File: src/rtl/pipeline_memory.sv
// Memory stage: registers retiring execute results and runs LDR/STR over the dmem handshake.
// Optional watchdog enabled by defining PIPELINE_MEMORY_TIMEOUT_EN.
module pipeline_memory #(
    parameter int unsigned TIMEOUT_CYCLES = 255
) (
    input  logic        clk,
    input  logic        reset,
    input  logic        execute_done,
    input  logic        execute_is_dependent,
    input  logic [15:0] execute_result,
    input  logic [15:0] execute_instr,
    input  logic [15:0] store_data,
    output logic [2:0]  store_reg_num,
    output logic        memory_busy,
    output logic        memory_done,
    output logic        memory_is_dependent,
    output logic [15:0] memory_result,
    output logic [15:0] memory_instr,
    output logic        dmem_req,
    output logic        dmem_we,
    output logic [15:0] dmem_addr,
    output logic [15:0] dmem_wdata,
    input  logic        dmem_ready,
    input  logic        dmem_rvalid,
    input  logic [15:0] dmem_rdata,
    output logic        memory_fault
);

    localparam logic [3:0] OP_LDR = 4'b1000;
    localparam logic [3:0] OP_STR = 4'b1001;

    typedef enum logic [1:0] {
        IDLE       = 2'd0,
        REQ        = 2'd1,
        WAIT_RDATA = 2'd2
    } state_t;

    state_t      state_q, state_d;
    logic        done_q, done_d;
    logic        dep_q, dep_d;
    logic [15:0] result_q, result_d;
    logic [15:0] instr_q, instr_d;
    logic        we_q, we_d;
    logic [15:0] addr_q, addr_d;
    logic [15:0] wdata_q, wdata_d;
    logic        fault_q, fault_d;
    logic        is_ldr_s;
    logic        is_str_s;
    logic        timeout_s;

    assign is_ldr_s = (execute_instr[15:12] == OP_LDR);
    assign is_str_s = (execute_instr[15:12] == OP_STR);

`ifdef PIPELINE_MEMORY_TIMEOUT_EN
    localparam logic [7:0] TMO_LAST = 8'(TIMEOUT_CYCLES - 32'd1);
    logic [7:0] cnt_q, cnt_d;

    // Expiry fires on the edge where the count would reach TIMEOUT_CYCLES.
    assign timeout_s = (state_q != IDLE) && (cnt_q == TMO_LAST);

    // Watchdog count: cleared on entry to a waiting state, advanced while staying there.
    always_comb begin
        cnt_d = 8'd0;
        if (state_d != IDLE && state_d == state_q) begin
            cnt_d = cnt_q + 8'd1;
        end else begin
            cnt_d = 8'd0;
        end
    end

    // Watchdog counter register.
    always_ff @(posedge clk or negedge reset) begin
        if (!reset) begin
            cnt_q <= 8'd0;
        end else begin
            cnt_q <= cnt_d;
        end
    end
`else
    assign timeout_s = 1'b0;
`endif

    // Next-state and next-output logic for the memory-stage FSM.
    always_comb begin
        state_d  = state_q;
        done_d   = done_q;
        dep_d    = dep_q;
        result_d = result_q;
        instr_d  = instr_q;
        we_d     = we_q;
        addr_d   = addr_q;
        wdata_d  = wdata_q;
        fault_d  = fault_q;
        case (state_q)
            IDLE: begin
                instr_d = execute_instr;
                if (is_ldr_s || is_str_s) begin
                    done_d   = 1'b0;
                    dep_d    = is_ldr_s;
                    result_d = 16'h0000;
                    addr_d   = execute_result;
                    we_d     = is_str_s;
                    state_d  = REQ;
                    if (is_str_s) begin
                        wdata_d = store_data;
                    end else begin
                        wdata_d = wdata_q;
                    end
                end else begin
                    result_d = execute_result;
                    done_d   = execute_done;
                    dep_d    = execute_is_dependent;
                    state_d  = IDLE;
                end
            end
            REQ: begin
                // Stores finish on acceptance; loads still wait for read data.
                if (dmem_ready) begin
                    if (we_q) begin
                        done_d  = 1'b1;
                        state_d = IDLE;
                    end else begin
                        state_d = WAIT_RDATA;
                    end
                end else if (timeout_s) begin
                    result_d = 16'hDEAD;
                    done_d   = 1'b1;
                    fault_d  = 1'b1;
                    state_d  = IDLE;
                end else begin
                    state_d = REQ;
                end
            end
            WAIT_RDATA: begin
                if (dmem_rvalid) begin
                    result_d = dmem_rdata;
                    done_d   = 1'b1;
                    state_d  = IDLE;
                end else if (timeout_s) begin
                    result_d = 16'hDEAD;
                    done_d   = 1'b1;
                    fault_d  = 1'b1;
                    state_d  = IDLE;
                end else begin
                    state_d = WAIT_RDATA;
                end
            end
            default: begin
                state_d = IDLE;
            end
        endcase
    end

    // State and output registers.
    always_ff @(posedge clk or negedge reset) begin
        if (!reset) begin
            state_q  <= IDLE;
            done_q   <= 1'b0;
            dep_q    <= 1'b0;
            result_q <= 16'h0000;
            instr_q  <= 16'h0000;
            we_q     <= 1'b0;
            addr_q   <= 16'h0000;
            wdata_q  <= 16'h0000;
            fault_q  <= 1'b0;
        end else begin
            state_q  <= state_d;
            done_q   <= done_d;
            dep_q    <= dep_d;
            result_q <= result_d;
            instr_q  <= instr_d;
            we_q     <= we_d;
            addr_q   <= addr_d;
            wdata_q  <= wdata_d;
            fault_q  <= fault_d;
        end
    end

    // Request is decoded from state alone so dmem_ready never loops back into it.
    assign store_reg_num       = execute_instr[2:0];
    assign memory_busy         = (state_q != IDLE);
    assign dmem_req            = (state_q == REQ);
    assign memory_done         = done_q;
    assign memory_is_dependent = dep_q;
    assign memory_result       = result_q;
    assign memory_instr        = instr_q;
    assign dmem_we             = we_q;
    assign dmem_addr           = addr_q;
    assign dmem_wdata          = wdata_q;
    assign memory_fault        = fault_q;

endmodule

File: config.mk
export PLATFORM = ihp-sg13g2
export DESIGN_NAME = pipeline_memory
export DESIGN_NICKNAME = d
export VERILOG_FILES = /design/src/rtl/pipeline_memory.sv
export SDC_FILE = /design/constraint.sdc
export NUM_CORES = 1
export LEC_CHECK = 0
export BUFFER_PORTS_ARGS = -buffer_cell sg13g2_buf_2
export CAP_MARGIN = 0
export CORE_MARGIN = 20
export CORE_UTILIZATION = 43
export CTS_CLUSTER_SIZE = 8
export DETAILED_ROUTE_END_ITERATION = 12
export PLACE_DENSITY = 0.77
export SYNTH_ARGS = -nofsm -noshare
export SYNTH_HDL_FRONTEND = slang
export SYNTH_SLANG_ARGS = --single-unit
File: constraint.sdc
create_clock -name clk -period 0.9 [get_ports clk]
set_input_delay 0.045 -clock clk [delete_from_list [all_inputs] [get_ports clk]]
set_output_delay 0.045 -clock clk [all_outputs]
set_load 0.02 [all_outputs]
Yosys cells after proc, flatten, opt, wreduce, memory -nomap -nowiden
Cells that the tools add are included.
{"block": "totals", "reg_bits": 69, "input_bits": 70, "out_inout_bits": 73, "wordCells": 38}
{"block": "op_classes", "n_eq_ne": 7, "muxes": 14, "n_reduce_logical": 9}
{"operator": "$mux W16", "count": 2}
{"operator": "$pmux W16 S2", "count": 1}
{"operator": "$eq A4 B4 Y1 const B", "count": 2}
{"operator": "$mux W1", "count": 6}
{"operator": "$mux W2", "count": 3}
{"operator": "$pmux W2 S3", "count": 1}
{"operator": "$ne A2 B1 Y1 const B", "count": 2}
{"operator": "$reduce_and A2 Y1", "count": 2}
{"operator": "$reduce_and A4 Y1", "count": 1}
{"operator": "$reduce_bool A2 Y1", "count": 2}
{"operator": "$pmux W1 S3", "count": 1}
{"operator": "$reduce_and A3 Y1", "count": 1}
{"operator": "$reduce_bool A3 Y1", "count": 1}
{"operator": "$eq A2 B1 Y1 const B", "count": 1}
{"operator": "$eq A2 B2 Y1 const B", "count": 1}
{"operator": "$logic_not A2 Y1", "count": 1}
{"operator": "$ne A2 B2 Y1 const B", "count": 1}
{"operator": "$logic_or A1 B1 Y1", "count": 1}

Logic depth before layout (Yosys ltp)
Gate-level depths: netlist of run 1.
{"block": "depth", "ltp_word": 4, "depth_mapped": 7, "mapped_depth_nobuf": 4}

Least setup slack after synthesis of run 1
No wires, ideal clock.
{"block": "synth_timing", "kind": "register -> register", "from": "register state_q[0]", "to": "register instr_q[0], in the netlist memory_instr[0]", "setup_time_ps": 122, "arrival_ps": 759, "required_time_ps": 778, "slack_ps": 19, "stages_incl_launch_ff": 5, "path_buffers": 1, "period_less_slack_ps": 881, "cell_sequence": "dfrbpq_1 > nor2_2 > inv_1 > buf_4 > mux2_1"}
{"block": "synth_between", "elab_chain_cells": 1}
{"item": "start, declared", "line": "38", "text": "state_t state_q, state_d;"}
{"item": "start signal, assigned", "line": "167", "text": "state_q <= state_d;"}
{"item": "$logic_not A2 Y1", "line": "94", "text": "case (state_q)"}
{"item": "end signal, assigned", "line": "171", "text": "instr_q <= instr_d;"}
{"item": "end, declared", "line": "42", "text": "logic [15:0] instr_q, instr_d;"}
Every way passes these cells.
A chain may end at the register's enable or synchronous reset.

Worst setup path after layout of run 1
{"block": "layout_timing", "from": "register state_q[1]", "to": "register addr_q[10], in the netlist dmem_addr[10]"}
{"block": "layout_between", "elab_chain_cells": 2}
{"item": "$logic_not A2 Y1", "line": "94"}
{"item": "$reduce_and A2 Y1 (no source line)"}
{"item": "end signal, assigned", "line": "173", "text": "addr_q <= addr_d;"}
{"item": "end, declared", "line": "44", "text": "logic [15:0] addr_q, addr_d;"}
Every way passes these cells.

==> flow_metrics.env, run 1 <==
export IMPL_critPathCaptureType="flop"
export IMPL_power_internal_uw=7688
export IMPL_cp_slowest_cell="dfrbpq_2"
export IMPL_num_vias=2541
export IMPL_rows=28
export IMPL_synth_area_leaders="dfrbpq_1, mux2_1, a22oi_1, a21oi_1, nand3_1"
export IMPL_hold_viol_final=0
export IMPL_seq_power_share_pct=54.0
export IMPL_final_common_cell="buf_2"
export IMPL_cts_tree="done"
export IMPL_clockPowerShare_pct=22.4
export IMPL_post_dp_cell_area_mm2=0.006675
export IMPL_drive_gt1_share_pct=39.39
export IMPL_maxSlewViolCount=0
export IMPL_die_y_um=149.9
export IMPL_yosysUniqueCellTypes=18
export IMPL_io_buffers=141
export IMPL_die_w_um=149.9
export IMPL_pwr_share_comb_pct=23.6
export IMPL_synth_seq_cells=69
export IMPL_synth_yosys_seq_area_share_pct=65.13
export IMPL_grt_pass1_wl_um=20050
export IMPL_instances_no_fill=490
export IMPL_avgSynthCellArea_um2=23.28
export IMPL_avgViaCountPerCell=5.186
export IMPL_drv_fanout=1
export IMPL_arrival_ns=1.13
export IMPL_path_buf_inv=3
export IMPL_startpoint_type="flop"
export IMPL_dieArea_mm2=0.02246
export IMPL_cts_root_buf="buf_4"
export IMPL_grt_overflow_total=0
export IMPL_clock_skew_ns=0.003969
export IMPL_outcome="finished, violations left"
export IMPL_drtIter0Drc=113
export IMPL_routedWlPerCell_um=28.78
export IMPL_routed_wirelength_um=14100
export IMPL_antenna_cells=0
export IMPL_rsz0062_at_grt="yes"
export IMPL_setup_ws_ns=-0.01623
export IMPL_grtUsageTotal_pct=8.390
export IMPL_antenna_found_initial=0
export IMPL_slowest_delay_ns=0.19
export IMPL_areaGrowthSynthToFinish_pct=65.26
export IMPL_post_route_period_util_pct=101.8
export IMPL_tapCellCount=0
export IMPL_mappedNetlistArea_mm2=0.005191
export IMPL_path_cells="nor2_2 -> buf_1 -> nand3_1 -> buf_4 -> buf_16 -> mux2_1"
export IMPL_p_sw_uw=2264
export IMPL_grt_pass1_vias=2708
export IMPL_dr_pass1_iters=4
export IMPL_cts_buffers=17
export IMPL_synth_main_ff_cell="dfrbpq_1"
export IMPL_setup_viol=17
export IMPL_initial_utilization_pct=44.82
export IMPL_dp_hpwl_um=9961
export IMPL_critical_path_top_delay_family="buffers and inverters"
export IMPL_clock_sinks=69
export IMPL_violations="fanout limit, setup timing"
export IMPL_synth_largest_area_cell="dfrbpq_1"
export IMPL_synth_top_area_share_pct=65.13
export IMPL_worstPathRequired_ns=1.11
export IMPL_cap_violations=0
export IMPL_worstSetupPathType="flop to flop"
export IMPL_netlist_instances=223
export IMPL_cp_max_fo=8
export IMPL_finalCoreUtilization_pct=74.06
export IMPL_finalInstanceArea_mm2=0.008578
export IMPL_holdCritPathClass="input pin to asynchronous set/reset pin"
export IMPL_max_freq_mhz=1091
export IMPL_syn_num_nets=293
export IMPL_clk_path_buf_depth=2
export IMPL_antenna_left=0
export IMPL_p_per_area_mw_per_mm2=1160
export IMPL_ir_drop_mv=10.79
export IMPL_htree_levels=4
export IMPL_insertion_delay_ns=0.33
export IMPL_io_pins=143
export IMPL_maxSlewHeadroom_pct=91.19
export IMPL_placed_cells=384
export IMPL_clkTransAtPathRegs_ns=0.03
export IMPL_layout_min_cycle_time_ns=0.9162
export IMPL_final_cell_mix="buf_2, dlygate4sd3_1, dfrbpq_1, mux2_1, buf_8"
export IMPL_final_net_count=551
export IMPL_drcViolationCount=0
export IMPL_core_area_mm2=0.01158
export IMPL_power_leakage_uw=0.2832
export IMPL_tightest_slew_ns=0.2210
export IMPL_switching_share_pct=22.75
export IMPL_ys_warn_count=1
export IMPL_finalWeightedCongestion=0.5657
export IMPL_grt_max_degree=17
==> worst paths after layout <==
path / slack [ns] / endpoint / cells after the start / from
max reg2reg: -0.02 / dmem_addr[10] / 6 / state_q[1]
max: -0.02 / dmem_addr[10] / 6 / state_q[1]
max in group asynchronous: 0.66 / memory_result[2] / 3 / reset
min in group clk: 0.09 / memory_is_dependent / 5 / execute_instr[13]
min: 0.05 / dmem_addr[15] / 2 / reset
min reg2reg: 0.30 / memory_result[15] / 2 / memory_result[15]
==> area by class of cell <==
type                       instances  area, um^2
sequential                        69        3384
timing repair buffer             257        3092
fill                             463        3005
multi-input combinational        118        1550
clock buffer                      17       391.9
inverter                          17       94.35
clock inverter                    11       59.88
tie                                1       7.258
==> power groups by stage <==
stage / sequential (uW) / clock, uW / combinational (uW)
finish: 5370 / 2230 / 2350
global route: 5430 / 2380 / 2500
CTS: 5370 / 2270 / 2260
detailed placement: 5390 / 0 / 2020
global placement: 5380 / 0 / 1990
floorplan: 5780 / 0 / 640
==> synthesized netlist by cell type (all sizes together) (3+ instances only) <==
cell	count
nor2	3
a22oi	18
nand2	5
nand2b	3
nand3	17
dfrbpq	69
inv	17
nor2b	3
a21oi	18
buf	18
mux2	48
==> layer usage <==
layer | up-vias | track usage (%) | wire length [um]
Metal1 | 1361 | - | -
Metal3 | 44 | 12.22 | 5677
Metal5 | - | 0 | 0
Metal4 | 0 | 0.5001 | 302
Metal2 | 1136 | 22.09 | 8122
==> flip-flops by register name (all words and copies together), names as in the netlist <==
name / count
memory_is_dependent: 1
dmem_wdata: 16
state_q: 2
memory_result: 16
dmem_we: 1
dmem_addr: 16
memory_instr: 16
memory_done: 1
==> through the flow <==
stage	hold WS, ns	worst slack, ns	power (uW)	setup TNS [ns]
finish	0.04592	-0.01623	9952	-0.1201
global route	0.04103	-0.07014	10310	-1.432
CTS	0.04326	-0.02932	9901	-0.4580
detailed placement	0.2292	-0.01676	7414	-0.2368
global placement	0.2291	0.03802	7371	0
floorplan	0.1420	0.01909	6417	0
==> cell families (layout without fill, tap and decap cells) <==
family / after synthesis / count (layout) / synth area share [%]
compound gates: 37 / 37 / 7.083
buf+inv: 35 / 302 / 5.139
flops: 69 / 69 / 65.13
mux: 48 / 48 / 16.78
other cells: 1 / 1 / 0.1398
simple gates: 33 / 33 / 5.733
==> what timing repair did <==
action	4_1_cts	5_1_grt
resized for setup	15	22
setup buffers	3	7
gates cloned	0	0
hold buffers	68	1
endpoints found under the setup margin	40	56
pin swaps	1	15
hold endpoints to repair	68	1
(Power assumes the default switching activity.)
==> run 2: changes to the inputs <==
--- a/config.mk
+++ b/config.mk
@@ -5,13 +5,14 @@
 export SDC_FILE = /design/constraint.sdc
 export NUM_CORES = 1
 export LEC_CHECK = 0
+export ABC_AREA = 1
 export BUFFER_PORTS_ARGS = -buffer_cell sg13g2_buf_2
 export CAP_MARGIN = 0
 export CORE_MARGIN = 20
-export CORE_UTILIZATION = 43
+export CORE_UTILIZATION = 44
 export CTS_CLUSTER_SIZE = 8
 export DETAILED_ROUTE_END_ITERATION = 12
-export PLACE_DENSITY = 0.77
+export PLACE_DENSITY = 0.78
 export SYNTH_ARGS = -nofsm -noshare
 export SYNTH_HDL_FRONTEND = slang
 export SYNTH_SLANG_ARGS = --single-unit
==> run 2 against run 1 <==
Against the previous run:
- the flow still finishes with violations (fanout limit, setup timing)
- critical path depth did not move
- wire length grew 25%
- cell area increased by 10%
- clock power hardly changed
- sequential cell count is the same
- clock-buffer cell count is the same
- worst hold slack gained 0.15 ns
- via count increased by 32%
- total power increased by 2.4%
- largest cell class is now buffers
- largest power group unchanged
==> flow_metrics.env, run 2 <==
export IMPL_post_route_period_util_pct=110.7
export IMPL_cp_max_fo=8
export IMPL_power_leakage_uw=0.2639
export IMPL_layout_min_cycle_time_ns=0.9965
export IMPL_placed_cells=483
export IMPL_antenna_left=0
export IMPL_die_w_um=151.7
export IMPL_synth_seq_cells=69
export IMPL_worstReg2RegEnd="memory_result[5]"
export IMPL_p_per_area_mw_per_mm2=1080
export IMPL_synth_common_cells="dfrbpq_1, inv_1, nand2_1, o21ai_1, a21oi_1"
export IMPL_antenna_cells=0
export IMPL_avgViaCountPerCell=5.631
export IMPL_htree_levels=4
export IMPL_holdCritPathClass="input pin to flop"
export IMPL_final_cell_mix="buf_2, dlygate4sd3_1, dfrbpq_1, inv_1, o21ai_1"
export IMPL_fill_cells=394
export IMPL_drtIter0Drc=252
export IMPL_syn_num_nets=378
export IMPL_finalPower_uw=10190
export IMPL_min_delay_start="execute_instr[15]"
export IMPL_io_buffers=141
export IMPL_clock_sinks=69
export IMPL_clock_skew_ns=0.005307
export IMPL_cts_buffers=17
export IMPL_hold_viol_final=0
export IMPL_die_y_um=151.7
export IMPL_holdPathStages=6
export IMPL_ys_warn_count=1
export IMPL_grt_overflow_total=0
export IMPL_setup_viol=14
export IMPL_initial_utilization_pct=46.57
export IMPL_grt_pass1_wl_um=25080
export IMPL_dp_hpwl_um=11270
export IMPL_arrival_ns=1.19
export IMPL_startpoint_type="flop"
export IMPL_drt_metal2_wl_um=9571
export IMPL_violations="fanout limit, setup timing"
export IMPL_final_common_cell="buf_2"
export IMPL_maxSlewViolCount=0
export IMPL_synth_area_leaders="dfrbpq_1, o21ai_1, a21oi_1, nand2_1, mux2_1"
export IMPL_multiInputGateArea_mm2=0.001755
export IMPL_worstSetupPathType="flop to flop"
export IMPL_outcome="finished, violations left"
export IMPL_max_freq_mhz=1004
export IMPL_grtUsageTotal_pct=9.823
export IMPL_cts_tree="done"
export IMPL_drive_gt1_share_pct=41.11
export IMPL_routedWlPerCell_um=29.50
export IMPL_final_net_count=657
export IMPL_synth_main_ff_cell="dfrbpq_1"
export IMPL_r2r_slack_ns=-0.1
export IMPL_hold_path_end="memory_is_dependent"
export IMPL_clkTransAtPathRegs_ns=0.03
export IMPL_dieArea_mm2=0.02301
export IMPL_clk_path_buf_depth=2
export IMPL_avgSynthCellArea_um2=17.82
export IMPL_insertion_delay_ns=0.33
export IMPL_grt_pass1_vias=3400
export IMPL_worstPathRequired_ns=1.09
export IMPL_rows=28
export IMPL_reg2reg_depth=6
export IMPL_io_pins=143
export IMPL_ir_drop_mv=12.25
export IMPL_mappedNetlistArea_mm2=0.005489
export IMPL_rsz0062_at_grt="yes"
export IMPL_r2r_start="state_q[0]"
export IMPL_tapCellCount=0
export IMPL_tightest_slew_ns=0.2472
export IMPL_core_area_mm2=0.01179
export IMPL_dr_pass1_iters=4
export IMPL_yosysUniqueCellTypes=21
export IMPL_finalWeightedCongestion=0.5694
export IMPL_synth_yosys_seq_area_share_pct=61.59
export IMPL_setup_ws_ns=-0.09650
export IMPL_drcViolationCount=0
export IMPL_synth_largest_area_cell="dfrbpq_1"
export IMPL_wl_metal3_um=6808
export IMPL_seqCellArea_mm2=0.003384
export IMPL_grt_max_degree=17
export IMPL_routed_wirelength_um=17580
export IMPL_critPathCaptureType="flop"
export IMPL_cts_root_buf="buf_4"
export IMPL_netlist_instances=308
export IMPL_num_vias=3356
export IMPL_maxSlewHeadroom_pct=90.14
export IMPL_instances_no_fill=596
export IMPL_wl_metal4_um=1187
export IMPL_synth_top_area_share_pct=61.59
export IMPL_finalCoreUtilization_pct=80.08
export IMPL_cap_violations=0
export IMPL_antenna_found_initial=0
export IMPL_drv_fanout=1
export IMPL_synth_most_common_cell="dfrbpq_1"
export IMPL_areaGrowthSynthToFinish_pct=71.97
[run 2: changes by cell type after synthesis, moves of 3 or more]
| cell | before | now |
|---|---|---|
| a21oi_1 | 18 | 34 |
| a22oi_1 | 18 | 0 |
| buf_1 | 6 | 11 |
| buf_2 | 8 | 5 |
| buf_8 | 0 | 3 |
| inv_1 | 17 | 39 |
| inv_2 | 0 | 3 |
| mux2_1 | 48 | 13 |
| nand2_1 | 5 | 35 |
| nand2_2 | 0 | 10 |
| nand3_1 | 17 | 20 |
| nor2_1 | 1 | 19 |
| o21ai_1 | 1 | 35 |
[run 2: worst max-delay path by stage]
stage,endpoint,from,cells past startpoint
after floorplan,dmem_addr[13],state_q[0],7
after global placement,memory_instr[8],state_q[0],4
after detailed placement,dmem_addr[6],state_q[0],6
after CTS,memory_busy,state_q[1],4
after global routing,memory_result[5],state_q[0],6
final,memory_result[5],state_q[0],6
[run 2: final cells by class]
cell class	count	share of cell area (%)
clock inverters	11	0.6344
multi-input cells	175	18.59
tie cells	1	0.07689
inverters	42	2.576
clock buffers	17	4.152
repair buffers	281	38.12
flip-flops and latches	69	35.85
[run 2: power breakdown]
part           internal [uW]  switching (uW)
logic                   1250            1330
clock network           1370             890
registers               5070             273
[run 2: cell families after synthesis]
family	synth area share [%]
flops	61.59
mux	4.298
xor+xnor	0.2645
buf+inv	8.364
other cells	0.1322
compound gates	11.40
simple gates	13.95
[run 2: worst max-delay path, stage by stage (launching register included)]
cell and delay, ns:
dfrbpq_2 0.19, nor2_2 0.13, buf_2 0.12, buf_8 0.09
buf_16 0.08, nand3_1 0.11, a21oi_1 0.14
[run 2: layer usage]
layer   vias to the layer above  global-route usage, %  part of all wire (%)
Metal5                        -                      0                 0.091
Metal4                        6                  1.244                   6.8
Metal3                      151                  13.70                    39
Metal2                     1583                  26.04                    54
Metal1                     1616                      -                     -
[run 2: stage by stage]
stage | TNS (ns) | hold slack (ns) | area, um^2 | setup slack, ns
floorplan | 0 | 0.1377 | 5496 | 0.004622
global placement | -0.2178 | 0.2059 | 7209 | -0.02926
detailed placement | -1.110 | 0.2099 | 7216 | -0.06796
CTS | -0.2478 | 0.1120 | 8990 | -0.04034
global route | -2.196 | 0.2158 | 9439 | -0.1429
finish | -0.4330 | 0.1997 | 9439 | -0.09650
[run 2: timing repair]
item | CTS | global route
hold buffers | 69 | 0
resized for setup | 18 | 48
setup buffers | 8 | 8
hold endpoints to repair | 70 | 0
setup endpoints to repair | 49 | 70
pin swaps | 3 | 5
==> run 3: changes to the inputs <==
--- a/config.mk
+++ b/config.mk
@@ -13,6 +13,7 @@
 export CTS_CLUSTER_SIZE = 8
 export DETAILED_ROUTE_END_ITERATION = 12
 export PLACE_DENSITY = 0.78
+export REMOVE_ABC_BUFFERS = 1
 export SYNTH_ARGS = -nofsm -noshare
 export SYNTH_HDL_FRONTEND = slang
 export SYNTH_SLANG_ARGS = --single-unit
==> run 3 against run 2 <==
Against the previous run:
- the flow still finishes with violations (fanout limit, setup timing)
- combinational power down 4%
- setup slack better by 0.040 ns
- first-iteration DRC count down 35%
- critical path depth up 2
- global-route usage down 0.14 points
- sequential share of layout area up 0.55 points
- total power down 1.3%
- core utilization down 1.2 points
- die area unchanged
- worst hold slack worse by 0.071 ns
- largest power group unchanged
==> flow_metrics.env, run 3 (synthesized netlist as in run 2, its figures left out) <==
export IMPL_clock_sinks=69
export IMPL_hold_slack_ns=0.1283
export IMPL_r2r_start="state_q[1]"
export IMPL_dr_pass1_iters=4
export IMPL_cap_violations=0
export IMPL_antenna_cells=0
export IMPL_worstPathRequired_ns=1.09
export IMPL_grt_pass1_wl_um=24460
export IMPL_num_vias=3062
export IMPL_finalInstanceArea_mm2=0.009297
export IMPL_post_route_period_util_pct=106.2
export IMPL_path_buf_inv=3
export IMPL_finalPower_uw=10060
export IMPL_grt_busiest_layer="Metal2"
export IMPL_maxSlewHeadroom_pct=90.02
export IMPL_worstReg2RegEnd="dmem_wdata[6]"
export IMPL_critical_path_top_delay_family="buffers and inverters"
export IMPL_die_y_um=151.7
export IMPL_rsz0062_at_grt="yes"
export IMPL_routed_wirelength_um=16460
export IMPL_wl_metal4_um=640
export IMPL_io_buffers=141
export IMPL_final_cell_mix="buf_2, dlygate4sd3_1, dfrbpq_1, inv_1, buf_8"
export IMPL_startpoint_type="flop"
export IMPL_antenna_found_initial=0
export IMPL_setup_viol=39
export IMPL_hold_viol_final=0
export IMPL_cp_max_fo=7
export IMPL_p_sw_uw=2419
export IMPL_outcome="finished, violations left"
export IMPL_drv_fanout=1
export IMPL_grt_max_degree=17
export IMPL_grtUsageTotal_pct=9.682
export IMPL_reg2reg_depth=8
export IMPL_core_area_mm2=0.01179
export IMPL_post_dp_cell_area_mm2=0.007132
export IMPL_fin_tns_setup_ns=-0.9439
export IMPL_power_internal_uw=7639
export IMPL_critPathCaptureType="flop"
export IMPL_antenna_left=0
export IMPL_tightest_slew_ns=0.2502
export IMPL_rows=28
export IMPL_use_metal4_pct=0.4343
export IMPL_drtIter0Drc=164
export IMPL_cts_root_buf="buf_4"
export IMPL_holdPathStages=5
export IMPL_drt_metal2_wl_um=9586
export IMPL_holdCritPathClass="input pin to flop"
export IMPL_arrival_ns=1.15
export IMPL_dieArea_mm2=0.02301
export IMPL_min_delay_start="execute_instr[15]"
export IMPL_hold_path_end="memory_is_dependent"
export IMPL_insertion_delay_ns=0.33
export IMPL_cp_slowest_cell="dfrbpq_2"
export IMPL_drcViolationCount=0
export IMPL_cts_buffers=17
export IMPL_fill_cells=448
export IMPL_r2r_slack_ns=-0.06
export IMPL_seq_power_share_pct=53.0
export IMPL_htree_levels=4
export IMPL_die_w_um=151.7
export IMPL_tapCellCount=0
export IMPL_clock_skew_ns=0.003353
export IMPL_wl_metal3_um=6214
export IMPL_instances_no_fill=583
export IMPL_clk_path_buf_depth=2
export IMPL_metal2_usage_pct=27.12
export IMPL_pwr_share_comb_pct=24.6
export IMPL_cp_num_cells=8
export IMPL_maxSlewViolCount=0
export IMPL_clkTransAtPathRegs_ns=0.03
export IMPL_io_pins=143
export IMPL_cts_tree="done"
export IMPL_worstSetupPathType="flop to flop"
export IMPL_placed_cells=477
export IMPL_grt_pass1_vias=3253
export IMPL_max_freq_mhz=1046
export IMPL_final_common_cell="buf_2"
export IMPL_dp_hpwl_um=10970
export IMPL_drive_gt1_share_pct=41.68
export IMPL_clockPowerShare_pct=22.4
export IMPL_avgViaCountPerCell=5.252
export IMPL_ir_drop_mv=16.61
export IMPL_setup_ws_ns=-0.05600
export IMPL_finalWeightedCongestion=0.5759
export IMPL_power_leakage_uw=0.2609
export IMPL_layout_min_cycle_time_ns=0.9560
export IMPL_violations="fanout limit, setup timing"
export IMPL_routedWlPerCell_um=28.23
export IMPL_grt_overflow_total=0
export IMPL_p_per_area_mw_per_mm2=1082
export IMPL_initial_utilization_pct=46.57
export IMPL_grt_use_metal3_pct=13.00
export IMPL_switching_share_pct=24.05
export IMPL_slowest_delay_ns=0.19
export IMPL_path_cells="nor2_2 -> buf_2 -> nand2_2 -> nor2_2 -> buf_8 -> buf_8 -> nand2_2 -> o21ai_1"
export IMPL_final_net_count=644
export IMPL_areaGrowthSynthToFinish_pct=69.39
-- run 3: repair_timing --
action | 4_1_cts | 5_1_grt
pin swaps | 5 | 3
setup endpoints to repair | 56 | 64
setup buffers | 11 | 2
endpoints found under the hold margin | 68 | 0
hold buffers | 69 | 0
gates resized for setup | 58 | 17
-- run 3: routing by layer --
layer	up-vias	part of all wire (%)
Metal1	1586	-
Metal2	1381	58
Metal3	92	38
Metal4	3	3.9
Metal5	-	0.097
-- run 3: worst max path at each step --
stage | startpoint | to | slack [ns]
floorplan | state_q[1] | dmem_wdata[0] | -0.92
global placement | state_q[1] | memory_result[11] | -0.04
finish | state_q[1] | dmem_wdata[6] | -0.06
global route | state_q[1] | dmem_wdata[0] | -0.14
detailed placement | execute_instr[13] | dmem_wdata[14] | -0.09
CTS | state_q[1] | memory_busy | -0.05
-- run 3: cell type report --
type,count,area [um^2],area share [%]
Inverter,42,261.3,2.810
Tie cell,1,7.258,0.07806
Timing Repair Buffer,268,3440,37.00
Clock inverter,11,59.88,0.6440
Multi-Input combinational cell,175,1753,18.85
Clock buffer,17,391.9,4.215
Sequential cell,69,3384,36.40
-- run 3: worst min-delay path, stage by stage --
cell and delay, ns:
buf_2 0.06, nand3_1 0.11, nand2b_1 0.09, nand3_1 0.05, nand2_1 0.05
-- run 3: power by group through the flow --
| stage | logic, uW | registers (uW) | clock network (uW) |
|---|---|---|---|
| final | 2470 | 5330 | 2260 |
| after global routing | 2660 | 5380 | 2410 |
| after CTS | 2420 | 5310 | 2290 |
| after detailed placement | 2090 | 5330 | 0 |
| after global placement | 2040 | 5320 | 0 |
| after floorplan | 559 | 5730 | 0 |
-- run 3: stage by stage --
step / utilization [%] / setup slack [ns]
2_1_floorplan: - / -0.9152
3_3_place_gp: 60.51 / -0.03561
3_5_place_dp: 60.51 / -0.09154
4_1_cts: 78.03 / -0.05287
5_1_grt: 78.88 / -0.1352
6_report: 78.88 / -0.05600
